**src/rtl/uart_pkg.sv**
```systemverilog
// Shared UART definitions: FSM state encodings and default frame geometry,
// common to the receiver and transmitter.
package uart_pkg;

  localparam int unsigned WIDTH_DATA_DEF = 8;
  localparam int unsigned OVERSAMPLE_DEF = 16;

  typedef enum logic [2:0] {
    ST_IDLE   = 3'd0,
    ST_START  = 3'd1,
    ST_DATA   = 3'd2,
    ST_PARITY = 3'd3,
    ST_STOP   = 3'd4
  } uart_state_t;

endpackage

```
**src/rtl/uart_rx_if.sv**
```systemverilog
// Receiver-side bus: serial line, oversampling strobe, read strobe and the
// buffered word with its status flags.
interface uart_rx_if
  import uart_pkg::*;
#(
  parameter int unsigned WIDTH_DATA = WIDTH_DATA_DEF
) ();

  logic                  i_tick;
  logic                  i_rx;
  logic                  i_re;
  logic [WIDTH_DATA-1:0] o_data;
  logic                  o_rdy;
  logic                  o_ferr;
  logic                  o_ovr;
  logic                  o_perr;

  modport master (
    output i_tick, i_rx, i_re,
    input  o_data, o_rdy, o_ferr, o_ovr, o_perr
  );

  modport slave (
    input  i_tick, i_rx, i_re,
    output o_data, o_rdy, o_ferr, o_ovr, o_perr
  );

endinterface

```
**src/rtl/uart_rx_sync2.sv**
```systemverilog
// Two-flop synchronizer for a single asynchronous bit; reset value selectable
// so an idle-high line does not look like a start bit out of reset.
module sync2 #(
  parameter logic RST_VAL = 1'b1
) (
  input  logic clk,
  input  logic rst,
  input  logic d,
  output logic q
);

  logic meta;

  always_ff @(posedge clk) begin
    if (rst) begin
      meta <= RST_VAL;
      q    <= RST_VAL;
    end else begin
      meta <= d;
      q    <= meta;
    end
  end

endmodule

```
**src/rtl/uart_rx.sv**
```systemverilog
// Oversampling UART receiver with a one-word buffer and sticky error flags.
// Optional even parity bit enabled by defining UART_RX_PARITY_EN.
module uart_rx
  import uart_pkg::*;
#(
  parameter int unsigned WIDTH_DATA = WIDTH_DATA_DEF,
  parameter int unsigned OVERSAMPLE = OVERSAMPLE_DEF
) (
  input  logic       i_clk,
  input  logic       i_rst,
  uart_rx_if.slave   bus
);

  localparam int unsigned CNT_W = $clog2(OVERSAMPLE);
  localparam int unsigned BIT_W = (WIDTH_DATA > 1) ? $clog2(WIDTH_DATA) : 1;

  uart_state_t             state, state_next;
  logic [CNT_W-1:0]        tick_cnt;
  logic [BIT_W-1:0]        bit_cnt;
  logic [WIDTH_DATA-1:0]   shift;
  logic [WIDTH_DATA-1:0]   data;
  logic [WIDTH_DATA:0]     shift_in_c;
  logic                    rdy, ferr, ovr;
  logic                    rx_s;
  logic                    tick_half, tick_last, bit_last;
  logic                    cnt_clr_c, cnt_inc_c, bit_clr_c, shift_c, stop_c;
`ifdef UART_RX_PARITY_EN
  logic                    par_c, perr_pend, perr;
`endif

  sync2 #(.RST_VAL(1'b1)) u_sync (
    .clk (i_clk),
    .rst (i_rst),
    .d   (bus.i_rx),
    .q   (rx_s)
  );

  assign tick_half  = (tick_cnt == CNT_W'(OVERSAMPLE / 2 - 1));
  assign tick_last  = (tick_cnt == CNT_W'(OVERSAMPLE - 1));
  assign bit_last   = (bit_cnt == BIT_W'(WIDTH_DATA - 1));
  assign shift_in_c = {rx_s, shift};

  always_ff @(posedge i_clk) begin
    if (i_rst) state <= ST_IDLE;
    else       state <= state_next;
  end

  always_comb begin
    state_next = state;
    unique case (state)
      ST_IDLE:  if (bus.i_tick && !rx_s) state_next = ST_START;
      ST_START: if (bus.i_tick && tick_half) state_next = rx_s ? ST_IDLE : ST_DATA;
      ST_DATA: begin
        if (bus.i_tick && tick_last && bit_last) begin
`ifdef UART_RX_PARITY_EN
          state_next = ST_PARITY;
`else
          state_next = ST_STOP;
`endif
        end
      end
`ifdef UART_RX_PARITY_EN
      ST_PARITY: if (bus.i_tick && tick_last) state_next = ST_STOP;
`endif
      ST_STOP:  if (bus.i_tick && tick_last) state_next = ST_IDLE;
      default:  state_next = ST_IDLE;
    endcase
  end

  // Counter and sampling strobes; every action is gated by the tick.
  always_comb begin
    cnt_clr_c = 1'b0;
    cnt_inc_c = 1'b0;
    bit_clr_c = 1'b0;
    shift_c   = 1'b0;
    stop_c    = 1'b0;
`ifdef UART_RX_PARITY_EN
    par_c     = 1'b0;
`endif
    unique case (state)
      ST_IDLE: begin
        bit_clr_c = 1'b1;
        cnt_clr_c = bus.i_tick;
      end
      ST_START: begin
        cnt_clr_c = bus.i_tick && tick_half;
        cnt_inc_c = bus.i_tick && !tick_half;
      end
      ST_DATA: begin
        cnt_clr_c = bus.i_tick && tick_last;
        cnt_inc_c = bus.i_tick && !tick_last;
        shift_c   = bus.i_tick && tick_last;
      end
`ifdef UART_RX_PARITY_EN
      ST_PARITY: begin
        cnt_clr_c = bus.i_tick && tick_last;
        cnt_inc_c = bus.i_tick && !tick_last;
        par_c     = bus.i_tick && tick_last;
      end
`endif
      ST_STOP: begin
        cnt_clr_c = bus.i_tick && tick_last;
        cnt_inc_c = bus.i_tick && !tick_last;
        stop_c    = bus.i_tick && tick_last;
      end
      default: bit_clr_c = 1'b1;
    endcase
  end

  // Datapath and buffer; a stop-bit event is applied after the read clear so it wins.
  always_ff @(posedge i_clk) begin
    if (i_rst) begin
      tick_cnt  <= '0;
      bit_cnt   <= '0;
      shift     <= '0;
      data      <= '0;
      rdy       <= 1'b0;
      ferr      <= 1'b0;
      ovr       <= 1'b0;
`ifdef UART_RX_PARITY_EN
      perr_pend <= 1'b0;
      perr      <= 1'b0;
`endif
    end else begin
      if (cnt_clr_c)      tick_cnt <= '0;
      else if (cnt_inc_c) tick_cnt <= tick_cnt + CNT_W'(1);
      if (bit_clr_c)      bit_cnt <= '0;
      else if (shift_c)   bit_cnt <= bit_cnt + BIT_W'(1);
      if (shift_c)        shift <= shift_in_c[WIDTH_DATA:1];
`ifdef UART_RX_PARITY_EN
      if (par_c)          perr_pend <= ^shift_in_c;
`endif
      if (bus.i_re) begin
        rdy  <= 1'b0;
        ferr <= 1'b0;
        ovr  <= 1'b0;
`ifdef UART_RX_PARITY_EN
        perr <= 1'b0;
`endif
      end
      if (stop_c) begin
        if (!rx_s) begin
          ferr <= 1'b1;
        end else if (rdy && !bus.i_re) begin
          ovr <= 1'b1;
`ifdef UART_RX_PARITY_EN
        end else if (!perr_pend) begin
`else
        end else begin
`endif
          data <= shift;
          rdy  <= 1'b1;
        end
`ifdef UART_RX_PARITY_EN
        if (perr_pend) perr <= 1'b1;
`endif
      end
    end
  end

  assign bus.o_data = data;
  assign bus.o_rdy  = rdy;
  assign bus.o_ferr = ferr;
  assign bus.o_ovr  = ovr;
`ifdef UART_RX_PARITY_EN
  assign bus.o_perr = perr;
`else
  assign bus.o_perr = 1'b0;
`endif

endmodule

```
**src/flat_wrapper.sv**
```systemverilog
// flat-port wrapper written by rule: the top's interface ports become plain ports
module uart_rx_flat import uart_pkg::*;
#(
  parameter int unsigned WIDTH_DATA = WIDTH_DATA_DEF,
  parameter int unsigned OVERSAMPLE = OVERSAMPLE_DEF
)
  (i_clk, i_rst, bus_i_tick, bus_i_rx, bus_i_re, bus_o_data, bus_o_rdy, bus_o_ferr, bus_o_ovr, bus_o_perr);
  uart_rx_if #(.WIDTH_DATA(WIDTH_DATA)) bus_i ();
  input  logic i_clk;
  input  logic i_rst;
  input wire logic [$bits(bus_i.i_tick)-1:0] bus_i_tick;
  input wire logic [$bits(bus_i.i_rx)-1:0] bus_i_rx;
  input wire logic [$bits(bus_i.i_re)-1:0] bus_i_re;
  output wire logic [$bits(bus_i.o_data)-1:0] bus_o_data;
  output wire logic [$bits(bus_i.o_rdy)-1:0] bus_o_rdy;
  output wire logic [$bits(bus_i.o_ferr)-1:0] bus_o_ferr;
  output wire logic [$bits(bus_i.o_ovr)-1:0] bus_o_ovr;
  output wire logic [$bits(bus_i.o_perr)-1:0] bus_o_perr;
  assign bus_i.i_tick = bus_i_tick;
  assign bus_i.i_rx = bus_i_rx;
  assign bus_i.i_re = bus_i_re;
  assign bus_o_data = bus_i.o_data;
  assign bus_o_rdy = bus_i.o_rdy;
  assign bus_o_ferr = bus_i.o_ferr;
  assign bus_o_ovr = bus_i.o_ovr;
  assign bus_o_perr = bus_i.o_perr;
  uart_rx #(.WIDTH_DATA(WIDTH_DATA), .OVERSAMPLE(OVERSAMPLE)) u_core (.i_clk(i_clk), .i_rst(i_rst), .bus(bus_i));
endmodule
```
**config.mk**
```make
export PLATFORM = asap7
export DESIGN_NAME = uart_rx_flat
export DESIGN_NICKNAME = d
export VERILOG_FILES = /design/src/rtl/uart_pkg.sv /design/src/rtl/uart_rx_if.sv /design/src/rtl/uart_rx_sync2.sv /design/src/rtl/uart_rx.sv /design/src/flat_wrapper.sv
export SDC_FILE = /design/constraint.sdc
export NUM_CORES = 1
export LEC_CHECK = 0
export BUFFER_PORTS_ARGS = -buffer_cell BUFx2_ASAP7_75t_R
export CORE_ASPECT_RATIO = 0.6
export CORE_MARGIN = 3
export CORE_UTILIZATION = 58
export CORNER = TC
export DETAILED_ROUTE_END_ITERATION = 10
export GPL_ROUTABILITY_DRIVEN = 0
export PLACE_DENSITY_LB_ADDON = 0.12
export SYNTH_ARGS = -nofsm -noshare
export SYNTH_HDL_FRONTEND = slang
export SYNTH_SLANG_ARGS = --single-unit
export TNS_END_PERCENT = 10
```
**constraint.sdc**
```tcl
# times in ps, capacitances in fF
create_clock -name i_clk -period 360 [get_ports i_clk]
set_input_delay 36 -clock i_clk [delete_from_list [all_inputs] [get_ports i_clk]]
set_output_delay 36 -clock i_clk [all_outputs]
set_load 10 [all_outputs]
```
# Word level (Yosys, flattened, before mapping)
# Index checks and enable logic that the tools add are counted.
# word_totals
word_cells	63
out_inout_bits	12
in_bits	5
ff_bits	31
# op_classes
bitwise	2
muxes	21
n_eq_ne	10
reduce_logical	18
add_sub_neg	2
# op_table
cell	count
1-bit 2-to-1 mux	13
3-bit 2-to-1 mux	4
3-bit one-hot mux with 4 select lines	1
2-bit by 1-bit inequality test with 1-bit output, second input constant	4
1-bit logical AND	7
3-bit == test, second input constant	2
2-bit OR reduction	3
4-bit by 1-bit adder with 4-bit output, second input constant	1
4-bit by 3-bit == test with 1-bit output, second input constant	1
4-bit == test, second input constant	1
1-bit zero test	4
4-bit AND reduction	1
3-bit by 1-bit adder with 3-bit output, second input constant	1
3-bit by 1-bit == test with 1-bit output, second input constant	1
3-bit by 2-bit == test with 1-bit output, second input constant	1
3-bit zero test	1
1-bit one-hot mux with 3 select lines	1
3-bit AND reduction	1
3-bit OR reduction	1
2-bit 2-to-1 mux	1
1-bit inverter	2
1-bit one-hot mux with 2 select lines	1

# Depth between registers and ports, before layout
# Gate-level depths: netlist of run 1.
# logic_depth
word_depth	5
mapped_depth	8
depth_no_buf	5

# Hierarchy
# A second synthesis of run 1 with hierarchy kept.
# unflattened
cells_unflattened	168
area_unflattened_um2	21.520
# modules_own_cells
mod	n_inst	area_per_inst_um2	cells_each
uart_rx	1	20.514	162
sync2	1	1.006	6

# Worst setup path before layout of run 1
# OpenSTA, ideal clock, no wires.
# synth_path
path_kind	reg2reg
start	register u_core.tick_cnt[2]
end	register u_core.data[1] (netlist: u_core.bus.o_data[1])
setup_ps	20.1
arrival_time_ps	270.1
setup_slack_ps	69.8
required_time_ps	339.9
stages_incl_launch_ff	8
path_buffers	2
synth_period_minus_slack_ps	290.2
cell_sequence	DFFHQNx1 -> OR3x1 -> OR5x1 -> BUFx3 -> OR3x1 -> BUFx6f -> NAND2x1 -> OA211x2
# synth_via
elab_chain_cells	4
# synth_lines
element	line	text
start: declaration	uart_rx.sv:18	logic [CNT_W-1:0] tick_cnt;
start signal: assignment	uart_rx.sv:126	else if (cnt_inc_c) tick_cnt <= tick_cnt + CNT_W'(1);
4-bit == test	uart_rx.sv:39	assign tick_last = (tick_cnt == CNT_W'(OVERSAMPLE - 1));
1-bit logical AND	uart_rx.sv:104	stop_c = bus.i_tick && tick_last;
1-bit 2-to-1 mux	uart_rx.sv:80	unique case (state)
3-bit AND reduction (no line)	--	
end signal: assignment	uart_rx.sv:151	data <= shift;
end: declaration	uart_rx.sv:21	logic [WIDTH_DATA-1:0] data;
# Every way passes these cells.
# A chain may end at the register's enable or synchronous reset.

# Worst setup path after layout of run 1
# layout_path
start	register u_core.tick_cnt[1]
end	register u_core.data[4] (netlist: u_core.bus.o_data[4])
# The elaborated chain is that of the path after synthesis.

==> summary.txt, run 1 <==
CLOCK TREE
----------------------------------------------------------------------------------------------------
CTS tree                                                                                        done
Clock latency at the later pin of the worst-skew pair                                          49 ps
Total of cells resized after clock tree synthesis                                                  0
Clock-pin slew reported for the worst setup and hold paths after clock tree synthesis          28 ps
Root buf cell                                                                           BUFx2_ASAP7_75t_R
Setup Buffers After CTS                                                                            0
Buffers from clock root to sink, at most                                                           2
# H-tree levels                                                                                    2
Number of CTS-inserted buffers                                                                     5
Clock Sink Count                                                                                  31

FINAL LAYOUT
----------------------------------------------------------------------------------------------------
Antenna Cells                                                                                      0
Final nets                                                                                       189
Commonest non-fill, non-tap cell in the layout                                          DFFHQNx1_ASAP7_75t_R
Relative area change from synthesis to final layout                                            9.40%
Layout cell share with drive strength beyond 1                                                 33.7%
Commonest cells after routing, fill and taps aside                                      DFFHQNx1_ASAP7_75t_R (31), INVx1_ASAP7_75t_R (25), NAND2x1_ASAP7_75t_R (23)
Number of filler cells placed in the layout                                                      164

TIMING
----------------------------------------------------------------------------------------------------
Final total negative setup slack                                                                0 ps
Setup violations, final                                                                            0
Clk_skew                                                                                     4.01 ps
Tcrit/Tclk final                                                                               87.6%
Unrepaired setup endpoints after global routing                                                   no
Final Critical Period                                                                         315 ps
Relative slew slack                                                                            64.7%
Slew of the pin with the lowest slew margin                                                   113 ps
Final Max Tran Viols                                                                               0
Final hold vios                                                                                    0
Fmax                                                                                        3.17 GHz

PLACED DESIGN
----------------------------------------------------------------------------------------------------
Post-DP HPWL                                                                             297 microns
Count of input and output buffers                                                                 15

DRT
----------------------------------------------------------------------------------------------------
DRC viols                                                                                          0
Detailed-router iteration count before antenna repair                                              2
Number of vias in the routed layout                                                            1,417
Detail-routed net length per standard cell                                              1.72 microns
Total wirelength of the detailed-routed design                                           372 microns
Number of vias per cell                                                                         6.56
Antenna viol nets, final                                                                           0
Violation count after the first detailed-routing iteration                                        46

FLOORPLANNING
----------------------------------------------------------------------------------------------------
Die W                                                                                   13.9 microns
Placement Rows                                                                                    16
Total die area                                                                             150 sq um
I/O pin cnt                                                                                       17
Die height                                                                              10.8 microns
Initial standard-cell utilization of the core                                                  64.2%
Core footprint                                                                            34.1 sq um

SETUP PATH
----------------------------------------------------------------------------------------------------
Largest stage delay on the critical path                                                       71 ps
Worst path required time                                                                      397 ps
Most numerous cell on the critical path                                                 OR3x1_ASAP7_75t_R
R2R depth                                                                                          5
Launching element type of the critical path                                                     flop
CP cell instances                                                                       OR3x1, OR5x1, OR3x1, NAND2x1, OA211x2
Cell type of the slowest stage on the worst timing path                                 DFFHQNx1_ASAP7_75t_R
Nature of the critical path endpoint                                                            flop
Crit-path max FO                                                                                  10
Arrival time at the worst endpoint                                                            352 ps
Category of the most critical setup path                                                  reg -> reg

SYNTH
----------------------------------------------------------------------------------------------------
Post-synthesis area per instance                                                         0.129 sq um
#FFs+latches synth                                                                                31
Proportion of synthesized chip area in sequential cells                                        41.3%
Number of nets in the synthesized netlist                                                        175
Portion of synthesized cell area occupied by the leading cell type                             41.3%
Number of distinct standard cells referenced by the synthesized netlist                           28
Count of synthesis-stage warnings from yosys                                                       1
Gate Count Post-Synth                                                                            170
Synth area leaders                                                                      DFFHQNx1_ASAP7_75t_R (41%), OA211x2_ASAP7_75t_R (10%), NAND2x1_ASAP7_75t_R (9.2%)
Top cell type by total area after synthesis                                             DFFHQNx1_ASAP7_75t_R
Cell Area, Synth                                                                          21.9 sq um

STATUS
----------------------------------------------------------------------------------------------------
Status                                                                                  finished clean

PWR
----------------------------------------------------------------------------------------------------
Leakage power                                                                                23.0 nW
Power per unit of standard cell area                                                    7230 mW/mm^2
Largest voltage drop on the vdd net                                                          1.57 mV
Total power                                                                               0.000173 W

GRT
----------------------------------------------------------------------------------------------------
Vias in the first global route                                                                 1,236
M2 Usage GRT                                                                                   8.26%
GR Util M3                                                                                     4.47%
Overflow left after global routing                                                                 0
Pin count of the biggest net entering global routing                                              21
Gr usage total                                                                                 3.13%
Busiest layer in global routing                                                                   M2
M4 usage in global routing                                                                     1.63%
Global-route wire length before repair                                                   592 microns

MIN PATH
----------------------------------------------------------------------------------------------------
Worst hold path type                                                                       in -> reg
Worst Hold Path Cells                                                                              2

RUN
----------------------------------------------------------------------------------------------------
Number of violations of the max-capacitance limit                                                  0

[timing repair]
action | CTS | global route
endpoints found under the hold margin | 1 | 0
endpoints found under the setup margin | 0 | 0
hold buffers | 1 | 0
[per-stage QoR]
| step | cell area, sq um | utilization [%] | hold slack [ps] | setup slack (ps) | cells |
|---|---|---|---|---|---|
| 6_report | 23.9 | 70.2 | 5.83 | 44.7 | 216 |
| 2_1_floorplan | 21.9 | - | 31.7 | 69.8 | 170 |
| 3_3_place_gp | 23.2 | 68.0 | 46.8 | 54.7 | 208 |
| 3_5_place_dp | 23.2 | 68.0 | 48.2 | 48.1 | 208 |
| 4_1_cts | 23.9 | 70.2 | 4.97 | 46.9 | 216 |
| 5_1_grt | 23.9 | 70.2 | 2.41 | 38.7 | 216 |
[Yosys cell counts]
master and instances:
DFFHQNx1_ASAP7_75t_R 31, TIELOx1_ASAP7_75t_R 1, NAND2x1_ASAP7_75t_R 23, AO21x1_ASAP7_75t_R 2, OAI21x1_ASAP7_75t_R 4, NAND3x1_ASAP7_75t_R 2, OA211x2_ASAP7_75t_R 19, NOR3x1_ASAP7_75t_R 4
OR2x2_ASAP7_75t_R 4, BUFx6f_ASAP7_75t_R 2, INVx1_ASAP7_75t_R 25, AND3x1_ASAP7_75t_R 6, OR4x1_ASAP7_75t_R 1, AOI21x1_ASAP7_75t_R 1, OA21x2_ASAP7_75t_R 5, BUFx3_ASAP7_75t_R 1
AND4x1_ASAP7_75t_R 4, OA31x2_ASAP7_75t_R 1, AO221x1_ASAP7_75t_R 1, AND2x2_ASAP7_75t_R 2, AO22x1_ASAP7_75t_R 1, OR3x1_ASAP7_75t_R 8, BUFx2_ASAP7_75t_R 12, OR5x1_ASAP7_75t_R 2
OAI22x1_ASAP7_75t_R 1, NOR2x1_ASAP7_75t_R 4, AOI211x1_ASAP7_75t_R 1, XOR2x2_ASAP7_75t_R 2
[final cells by class]
type                    instances  area [sq um]  area share (%)
inverters                      25          1.09            4.57
flip-flops and latches         31          9.04            37.8
well taps                      32         0.933            3.90
multi-input cells              98          10.4            43.6
repair buffers                 22          1.69            7.07
clock buffers                   7         0.685            2.86
tie cells                       1        0.0437           0.183
[flip-flops by register name (all words and copies together) (netlist names)]
| register | count |
|---|---|
| u_core.bit_cnt | 3 |
| u_core.tick_cnt | 4 |
| u_core.u_sync.q | 1 |
| u_core.bus.o_data | 8 |
| u_core.u_sync.meta | 1 |
| u_core.state | 3 |
| u_core.bus.o_ovr | 1 |
| u_core.bus.o_ferr | 1 |
| u_core.shift | 8 |
| u_core.bus.o_rdy | 1 |
[routing by layer]
| layer | wire [microns] | share of wire [%] | up-vias |
|---|---|---|---|
| M6 | 0 | 0 | 0 |
| M1 | - | - | 591 |
| M3 | 140 | 38 | 68 |
| M5 | 11 | 3.0 | 0 |
| M2 | 182 | 49 | 746 |
| M4 | 37 | 9.9 | 12 |
| M7 | 0 | 0 | - |
[path summary, 6_finish.rpt]
path                                        to  slack, ps                       startpoint
min reg2reg         u_core.u_sync.q$_SDFF_PP1_         44    u_core.u_sync.meta$_SDFF_PP1_
max          u_core.bus.o_data[4]$_SDFFE_PP0P_         45  u_core.tick_cnt[1]$_SDFFE_PP0P_
min              u_core.u_sync.meta$_SDFF_PP1_          6                         bus_i_rx
max reg2reg  u_core.bus.o_data[4]$_SDFFE_PP0P_         45  u_core.tick_cnt[1]$_SDFFE_PP0P_
[power breakdown]
part           switching, W  leakage, nW  internal (W)
logic            0.00000502         15.5    0.00000261
clock network     0.0000325        0.784     0.0000308
registers       0.000000492         6.78      0.000102
total             0.0000380         23.0      0.000135
[cells by family (layout without fill, tap and decap cells)]
| logic type | Yosys count | in the layout | synth area share [%] |
|---|---|---|---|
| other cells | 1 | 1 | 0.200 |
| xor+xnor | 2 | 2 | 1.47 |
| simple gates | 60 | 60 | 26.6 |
| buf+inv | 40 | 54 | 10.7 |
| flops | 31 | 31 | 41.3 |
| compound gates | 36 | 36 | 19.7 |
[critical path: cells and delay by family (launching register included)]
kind | cells | cell delay, ps
AND/OR/NAND/NOR | 4 | 201
AO/OA/AOI/OAI | 1 | 29
flip-flops | 1 | 71
(Power assumes the default switching activity.)
==> run 2, diff against run 1 <==
--- a/config.mk
+++ b/config.mk
@@ -7,9 +7,10 @@
 export LEC_CHECK = 0
 export BUFFER_PORTS_ARGS = -buffer_cell BUFx2_ASAP7_75t_R
 export CORE_ASPECT_RATIO = 0.6
-export CORE_MARGIN = 3
-export CORE_UTILIZATION = 58
+export CORE_MARGIN = 1.5
+export CORE_UTILIZATION = 60
 export CORNER = TC
+export CTS_CLUSTER_SIZE = 25
 export DETAILED_ROUTE_END_ITERATION = 10
 export GPL_ROUTABILITY_DRIVEN = 0
 export PLACE_DENSITY_LB_ADDON = 0.12
==> constraint.sdc (replaced) <==
# times in ps, capacitances in fF
create_clock -name i_clk -period 380 [get_ports i_clk]
set_input_delay 38 -clock i_clk [delete_from_list [all_inputs] [get_ports i_clk]]
set_output_delay 38 -clock i_clk [all_outputs]
set_load 10 [all_outputs]
==> summary.txt, run 2 (synthesis gave the netlist of run 1 again) <==
STATUS
----------------------------------------------------------------------------------------------------
Status                                                                                  finished clean

FLOORPLANNING
----------------------------------------------------------------------------------------------------
Initial standard-cell utilization of the core                                                  65.1%   +0.89 points
Die W                                                                                   10.8 microns   -22%
Core footprint                                                                            33.6 sq um   -1.4%
Placement Rows                                                                                    16   unchanged
Die height                                                                              7.68 microns   -29%
I/O pin cnt                                                                                       17   unchanged
Total die area                                                                            82.9 sq um   -45%

TIMING
----------------------------------------------------------------------------------------------------
Final hold vios                                                                                    0   unchanged
Clk_skew                                                                                     3.95 ps   -0.0630 ps
Final Max Tran Viols                                                                               0   unchanged
Setup violations, final                                                                            0   unchanged
Final Critical Period                                                                         329 ps   +13.9 ps
Tcrit/Tclk final                                                                               86.6%   -0.95 points
Unrepaired setup endpoints after global routing                                                   no
Worst hold slack                                                                             6.37 ps   +0.539 ps
Fmax                                                                                        3.04 GHz   -4.2%
Final total negative setup slack                                                                0 ps   unchanged
Slew of the pin with the lowest slew margin                                                   116 ps   +3.20 ps
Relative slew slack                                                                            63.7%   -1.0 points

RUN
----------------------------------------------------------------------------------------------------
Number of violations of the max-capacitance limit                                                  0   unchanged

CLOCK TREE
----------------------------------------------------------------------------------------------------
Total of cells resized after clock tree synthesis                                                  0   unchanged
Number of CTS-inserted buffers                                                                     5   unchanged
CTS tree                                                                                        done
Buffers from clock root to sink, at most                                                           2   unchanged
Clock Sink Count                                                                                  31   unchanged
# H-tree levels                                                                                    2   unchanged
Root buf cell                                                                           BUFx2_ASAP7_75t_R
Clock latency at the later pin of the worst-skew pair                                          50 ps   about the same
Clock-pin slew reported for the worst setup and hold paths after clock tree synthesis          28 ps   about the same

FINAL LAYOUT
----------------------------------------------------------------------------------------------------
Antenna Cells                                                                                      0   unchanged
Layout cell share with drive strength beyond 1                                                 32.2%   -1.5 points
Commonest non-fill, non-tap cell in the layout                                          DFFHQNx1_ASAP7_75t_R
Relative area change from synthesis to final layout                                            7.80%
Final nets                                                                                       185   -2.1%
Number of filler cells placed in the layout                                                      176   +7.3%
Commonest cells after routing, fill and taps aside                                      DFFHQNx1_ASAP7_75t_R (31), INVx1_ASAP7_75t_R (25), NAND2x1_ASAP7_75t_R (23)

SETUP PATH
----------------------------------------------------------------------------------------------------
Worst path required time                                                                      418 ps   +21 ps
Crit-path max FO                                                                                  10   unchanged
Arrival time at the worst endpoint                                                            367 ps   +15 ps
Nature of the critical path endpoint                                                            flop
Launching element type of the critical path                                                     flop
Category of the most critical setup path                                                  reg -> reg

DRT
----------------------------------------------------------------------------------------------------
Detail-routed net length per standard cell                                              1.65 microns   -4.1%
Number of vias per cell                                                                         6.76   +3.1%
Number of vias in the routed layout                                                            1,434   +1.2%
Violation count after the first detailed-routing iteration                                        29   -37%
Detailed-router iteration count before antenna repair                                              4   +2
Antenna viol nets, final                                                                           0   unchanged
DRC viols                                                                                          0   unchanged
Total wirelength of the detailed-routed design                                           350 microns   -5.9%

GRT
----------------------------------------------------------------------------------------------------
Vias in the first global route                                                                 1,254   +1.5%
Global-route wire length before repair                                                   581 microns   -1.9%
Pin count of the biggest net entering global routing                                              21   unchanged
Overflow left after global routing                                                                 0   unchanged
Gr usage total                                                                                 5.66%   +2.5 points

PWR
----------------------------------------------------------------------------------------------------
Leakage power                                                                                22.2 nW   -3.6%
Largest voltage drop on the vdd net                                                          1.33 mV   -15%
Total power                                                                               0.000165 W   -4.8%
Power per unit of standard cell area                                                    6980 mW/mm^2   -3.4%

PLACED DESIGN
----------------------------------------------------------------------------------------------------
Post-DP HPWL                                                                             260 microns   -12%
Count of input and output buffers                                                                 15   unchanged

MIN PATH
----------------------------------------------------------------------------------------------------
Worst hold path type                                                                       in -> reg

==> run 2: worst paths after layout <==
path / endpoint / startpoint / cells after the start / slack, ps
setup / recovery: u_core.bus.o_data[3]$_SDFFE_PP0P_ / u_core.tick_cnt[0]$_SDFFE_PP0P_ / 5 / 51
hold / removal: u_core.u_sync.meta$_SDFF_PP1_ / bus_i_rx / 2 / 6
setup reg to reg: u_core.bus.o_data[3]$_SDFFE_PP0P_ / u_core.tick_cnt[0]$_SDFFE_PP0P_ / 5 / 51
hold reg to reg: u_core.u_sync.q$_SDFF_PP1_ / u_core.u_sync.meta$_SDFF_PP1_ / 1 / 43
==> run 2: where the power goes <==
group	internal (W)	switching, W	total, W	leakage (nW)
clock	0.0000291	0.0000317	0.0000608	0.784
sequential	0.0000962	0.000000774	0.0000970	6.78
combinational	0.00000244	0.00000441	0.00000686	14.6
total	0.000128	0.0000369	0.000165	22.2
==> run 2: critical path, cell delays in order (launching register included) <==
cell and delay, ps:
DFFHQNx1_ASAP7_75t_R 78, OR3x1_ASAP7_75t_R 48, OR5x1_ASAP7_75t_R 69, OR3x1_ASAP7_75t_R 66, NAND2x1_ASAP7_75t_R 24, OA211x2_ASAP7_75t_R 30
==> run 2: per-stage QoR <==
| stage | area [sq um] | cells | setup slack [ps] | util (%) |
|---|---|---|---|---|
| 3_5_place_dp | 22.8 | 204 | 53.4 | 67.9 |
| 6_report | 23.6 | 212 | 50.8 | 70.2 |
| 3_3_place_gp | 22.8 | 204 | 64.7 | 67.9 |
| 4_1_cts | 23.6 | 212 | 52.7 | 70.2 |
| 2_1_floorplan | 21.9 | 170 | 89.8 | - |
| 5_1_grt | 23.6 | 212 | 42.0 | 70.2 |
==> run 2: timing repair <==
item / CTS / global route
hold buffers: 1 / 0
setup buffers: 0 / 0
hold endpoints to repair: 1 / 0
==> run 2: metal layers <==
metal | wire length, microns | global-route usage, % | vias up
M2 | 160 | 14.6 | 756
M3 | 143 | 8.53 | 79
M1 | - | - | 583
M6 | 0 | 0 | 0
M4 | 36 | 2.90 | 16
M7 | 0 | 0 | -
M5 | 9 | 2.06 | 0
==> run 2: area by class of cell <==
| class | count | area, sq um | area share (%) |
|---|---|---|---|
| Clock buffer | 7 | 0.685 | 2.91 |
| Inverter | 25 | 1.09 | 4.64 |
| Multi-Input combinational cell | 98 | 10.4 | 44.3 |
| Sequential cell | 31 | 9.04 | 38.3 |
| Tap cell | 32 | 0.933 | 3.96 |
| Tie cell | 1 | 0.0437 | 0.186 |
| Timing Repair Buffer | 18 | 1.34 | 5.69 |
==> run 3, diff against run 2 <==
--- a/config.mk
+++ b/config.mk
@@ -8,7 +8,7 @@
 export BUFFER_PORTS_ARGS = -buffer_cell BUFx2_ASAP7_75t_R
 export CORE_ASPECT_RATIO = 0.6
 export CORE_MARGIN = 1.5
-export CORE_UTILIZATION = 60
+export CORE_UTILIZATION = 50
 export CORNER = TC
 export CTS_CLUSTER_SIZE = 25
 export DETAILED_ROUTE_END_ITERATION = 10
==> constraint.sdc (replaced) <==
# times in ps, capacitances in fF
create_clock -name i_clk -period 380 [get_ports i_clk]
set_input_delay 38 -clock i_clk [delete_from_list [all_inputs] [get_ports i_clk]]
set_output_delay 38 -clock i_clk [all_outputs]
set_load 5 [all_outputs]
==> summary.txt, run 3 (synthesis gave the netlist of run 1 again) <==
FINAL LAYOUT
----------------------------------------------------------------------------------------------------
Commonest non-fill, non-tap cell in the layout                                          DFFHQNx1_ASAP7_75t_R
Final nets                                                                                       186   +0.54%
Number of filler cells placed in the layout                                                      204   +16%
Antenna Cells                                                                                      0   unchanged
Layout cell share with drive strength beyond 1                                                 33.0%   +0.74 points
Final standard cell utilization of the core                                                    58.6%   -12 points
Commonest cells after routing, fill and taps aside                                      DFFHQNx1_ASAP7_75t_R (31), INVx1_ASAP7_75t_R (25), NAND2x1_ASAP7_75t_R (23)
Relative area change from synthesis to final layout                                            10.3%

SETUP PATH
----------------------------------------------------------------------------------------------------
Most numerous cell on the critical path                                                 OR3x1_ASAP7_75t_R
Largest stage delay on the critical path                                                       79 ps   +2 ps
Arrival time at the worst endpoint                                                            369 ps   +2 ps
Worst path required time                                                                      419 ps   about the same
CP cell instances                                                                       OR3x1, OR5x1, OR3x1, NAND2x1, OA211x2
Cell family with most CP delay                                                          simple AND/OR/NAND/NOR gates
Crit-path max FO                                                                                  10   unchanged
Nature of the critical path endpoint                                                            flop
Cell type of the slowest stage on the worst timing path                                 DFFHQNx1_ASAP7_75t_R
Launching element type of the critical path                                                     flop
CP Buf/Inv Count                                                                                   0   unchanged
Category of the most critical setup path                                                  reg -> reg

FLOORPLANNING
----------------------------------------------------------------------------------------------------
Core footprint                                                                            41.2 sq um   +23%
I/O pin cnt                                                                                       17   unchanged
Die height                                                                              8.12 microns   +5.8%
Total die area                                                                            93.7 sq um   +13%
Placement Rows                                                                                    18   +2
Initial standard-cell utilization of the core                                                  53.1%   -12 points
Die W                                                                                   11.5 microns   +6.9%

PWR
----------------------------------------------------------------------------------------------------
Power per unit of standard cell area                                                    7730 mW/mm^2   +11%
Total internal power                                                                      0.000148 W   +15%
Leakage power                                                                                23.0 nW   +3.4%
Combinational share of power                                                                    3.7%   -0.5 points
Clk network pwr share                                                                          44.5%   +7.6 points
Share of total power consumed by net switching                                                 20.9%   -1.5 points
Switching component of the power                                                         0.0000389 W   +5.6%
Reg power frac                                                                                 51.8%   -7.1 points
Largest voltage drop on the vdd net                                                          3.60 mV   +170%

PLACED DESIGN
----------------------------------------------------------------------------------------------------
Post-DP HPWL                                                                             268 microns   +3.2%
Count of input and output buffers                                                                 15   unchanged

TIMING
----------------------------------------------------------------------------------------------------
Setup violations, final                                                                            0   unchanged
Final Critical Period                                                                         330 ps   +1.19 ps
Relative slew slack                                                                            62.7%   -0.98 points
Fmax                                                                                        3.03 GHz   -0.36%
Final Max Tran Viols                                                                               0   unchanged
Tcrit/Tclk final                                                                               86.9%   +0.31 points
Final hold vios                                                                                    0   unchanged
Clk_skew                                                                                     4.69 ps   +0.740 ps
Final total negative setup slack                                                                0 ps   unchanged
Slew of the pin with the lowest slew margin                                                   119 ps   +3.14 ps
Unrepaired setup endpoints after global routing                                                   no

DRT
----------------------------------------------------------------------------------------------------
Uppermost layer routed                                                                            M5
Detail-routed net length per standard cell                                              1.67 microns   +0.86%
Number of vias per cell                                                                         6.54   -3.4%
Number of vias in the routed layout                                                            1,425   -0.63%
Antenna viol nets, final                                                                           0   unchanged
Violation count after the first detailed-routing iteration                                        47   +62%
Total wirelength of the detailed-routed design                                           363 microns   +3.7%
M2 layer wirelength in the final routing                                                 171 microns   +6.9%
DRC viols                                                                                          0   unchanged
WL M4                                                                                     28 microns   -22%
Routed wl M3                                                                             156 microns   +9.1%
Detailed-router iteration count before antenna repair                                              2   -2

GRT
----------------------------------------------------------------------------------------------------
Overflow left after global routing                                                                 0   unchanged
Gr usage total                                                                                 4.83%   -0.83 points
Global-route wire length before repair                                                   593 microns   +2.1%
Vias in the first global route                                                                 1,319   +5.2%
Pin count of the biggest net entering global routing                                              21   unchanged

CLOCK TREE
----------------------------------------------------------------------------------------------------
Setup Buffers After CTS                                                                            0   unchanged
# H-tree levels                                                                                    2   unchanged
Number of CTS-inserted buffers                                                                     5   unchanged
Clock Sink Count                                                                                  31   unchanged
Buffers from clock root to sink, at most                                                           2   unchanged
Root buf cell                                                                           BUFx2_ASAP7_75t_R
Clock-pin slew reported for the worst setup and hold paths after clock tree synthesis          30 ps   +2 ps
CTS tree                                                                                        done
Clock latency at the later pin of the worst-skew pair                                          51 ps   about the same

MIN PATH
----------------------------------------------------------------------------------------------------
Worst hold path type                                                                       in -> reg

RUN
----------------------------------------------------------------------------------------------------
Number of violations of the max-capacitance limit                                                  0   unchanged

STATUS
----------------------------------------------------------------------------------------------------
Status                                                                                  finished clean

[run 3: cell count changes in the layout (fill, tap and decap cells not counted), sizes merged]
cell and delta:
BUF +2
[run 3: per-layer routing]
layer  vias to the layer above  GRT usage [%]
M1                         586              -
M7                           -              0
M6                           0              0
M2                         764           11.8
M3                          62           8.33
M4                          13           2.24
M5                           0           1.25
[run 3: worst paths after layout]
check	from	endpoint	slack (ps)	cells after the start
worst min register to register	u_core.u_sync.meta$_SDFF_PP1_	u_core.u_sync.q$_SDFF_PP1_	48	1
worst max register to register	u_core.tick_cnt[0]$_SDFFE_PP0P_	u_core.bus.o_data[5]$_SDFFE_PP0P_	50	5
worst min-delay path	bus_i_rx	u_core.u_sync.meta$_SDFF_PP1_	6	2
worst max-delay path	u_core.tick_cnt[0]$_SDFFE_PP0P_	u_core.bus.o_data[5]$_SDFFE_PP0P_	50	5
[run 3: worst reg2reg max path: stages, from the launching register on]
cell                  delay [ps]
DFFHQNx1_ASAP7_75t_R          79
OR3x1_ASAP7_75t_R             49
OR5x1_ASAP7_75t_R             70
OR3x1_ASAP7_75t_R             67
NAND2x1_ASAP7_75t_R           25
OA211x2_ASAP7_75t_R           29
[run 3: per-stage QoR]
step                      cells  hold WS (ps)  instance area (sq um)  setup WS [ps]  total power (W)
after floorplan             170          33.7                   21.9           89.8         0.000107
final                       218          5.58                   24.1           49.6         0.000187
after detailed placement    209          48.6                   23.0           53.8         0.000108
after global placement      209          47.3                   23.0           63.2         0.000107
after CTS                   218          5.15                   24.1           52.5         0.000187
after global routing        218          3.27                   24.1           43.6         0.000190
[run 3: area by class of cell]
class                   instances  area [sq um]  share of cell area, %
flip-flops and latches         31          9.04                   37.5
multi-input cells              98          10.4                   43.3
inverters                      25          1.09                   4.53
clock buffers                   8          1.04                   4.29
tie cells                       1        0.0437                  0.181
well taps                      36          1.05                   4.35
repair buffers                 19          1.43                   5.92
[run 3: power groups by stage]
stage                     combinational [W]   clock, W  sequential, W
after floorplan                  0.00000606          0       0.000101
after global placement           0.00000650          0       0.000101
after detailed placement         0.00000658          0       0.000101
after CTS                        0.00000682  0.0000832      0.0000967
after global routing             0.00000716  0.0000865      0.0000967
final                            0.00000684  0.0000830      0.0000967
[run 3: repair_timing]
item	4_1_cts	5_1_grt
endpoints found under the hold margin	1	0
resized for setup	0	0
hold buffers	1	0
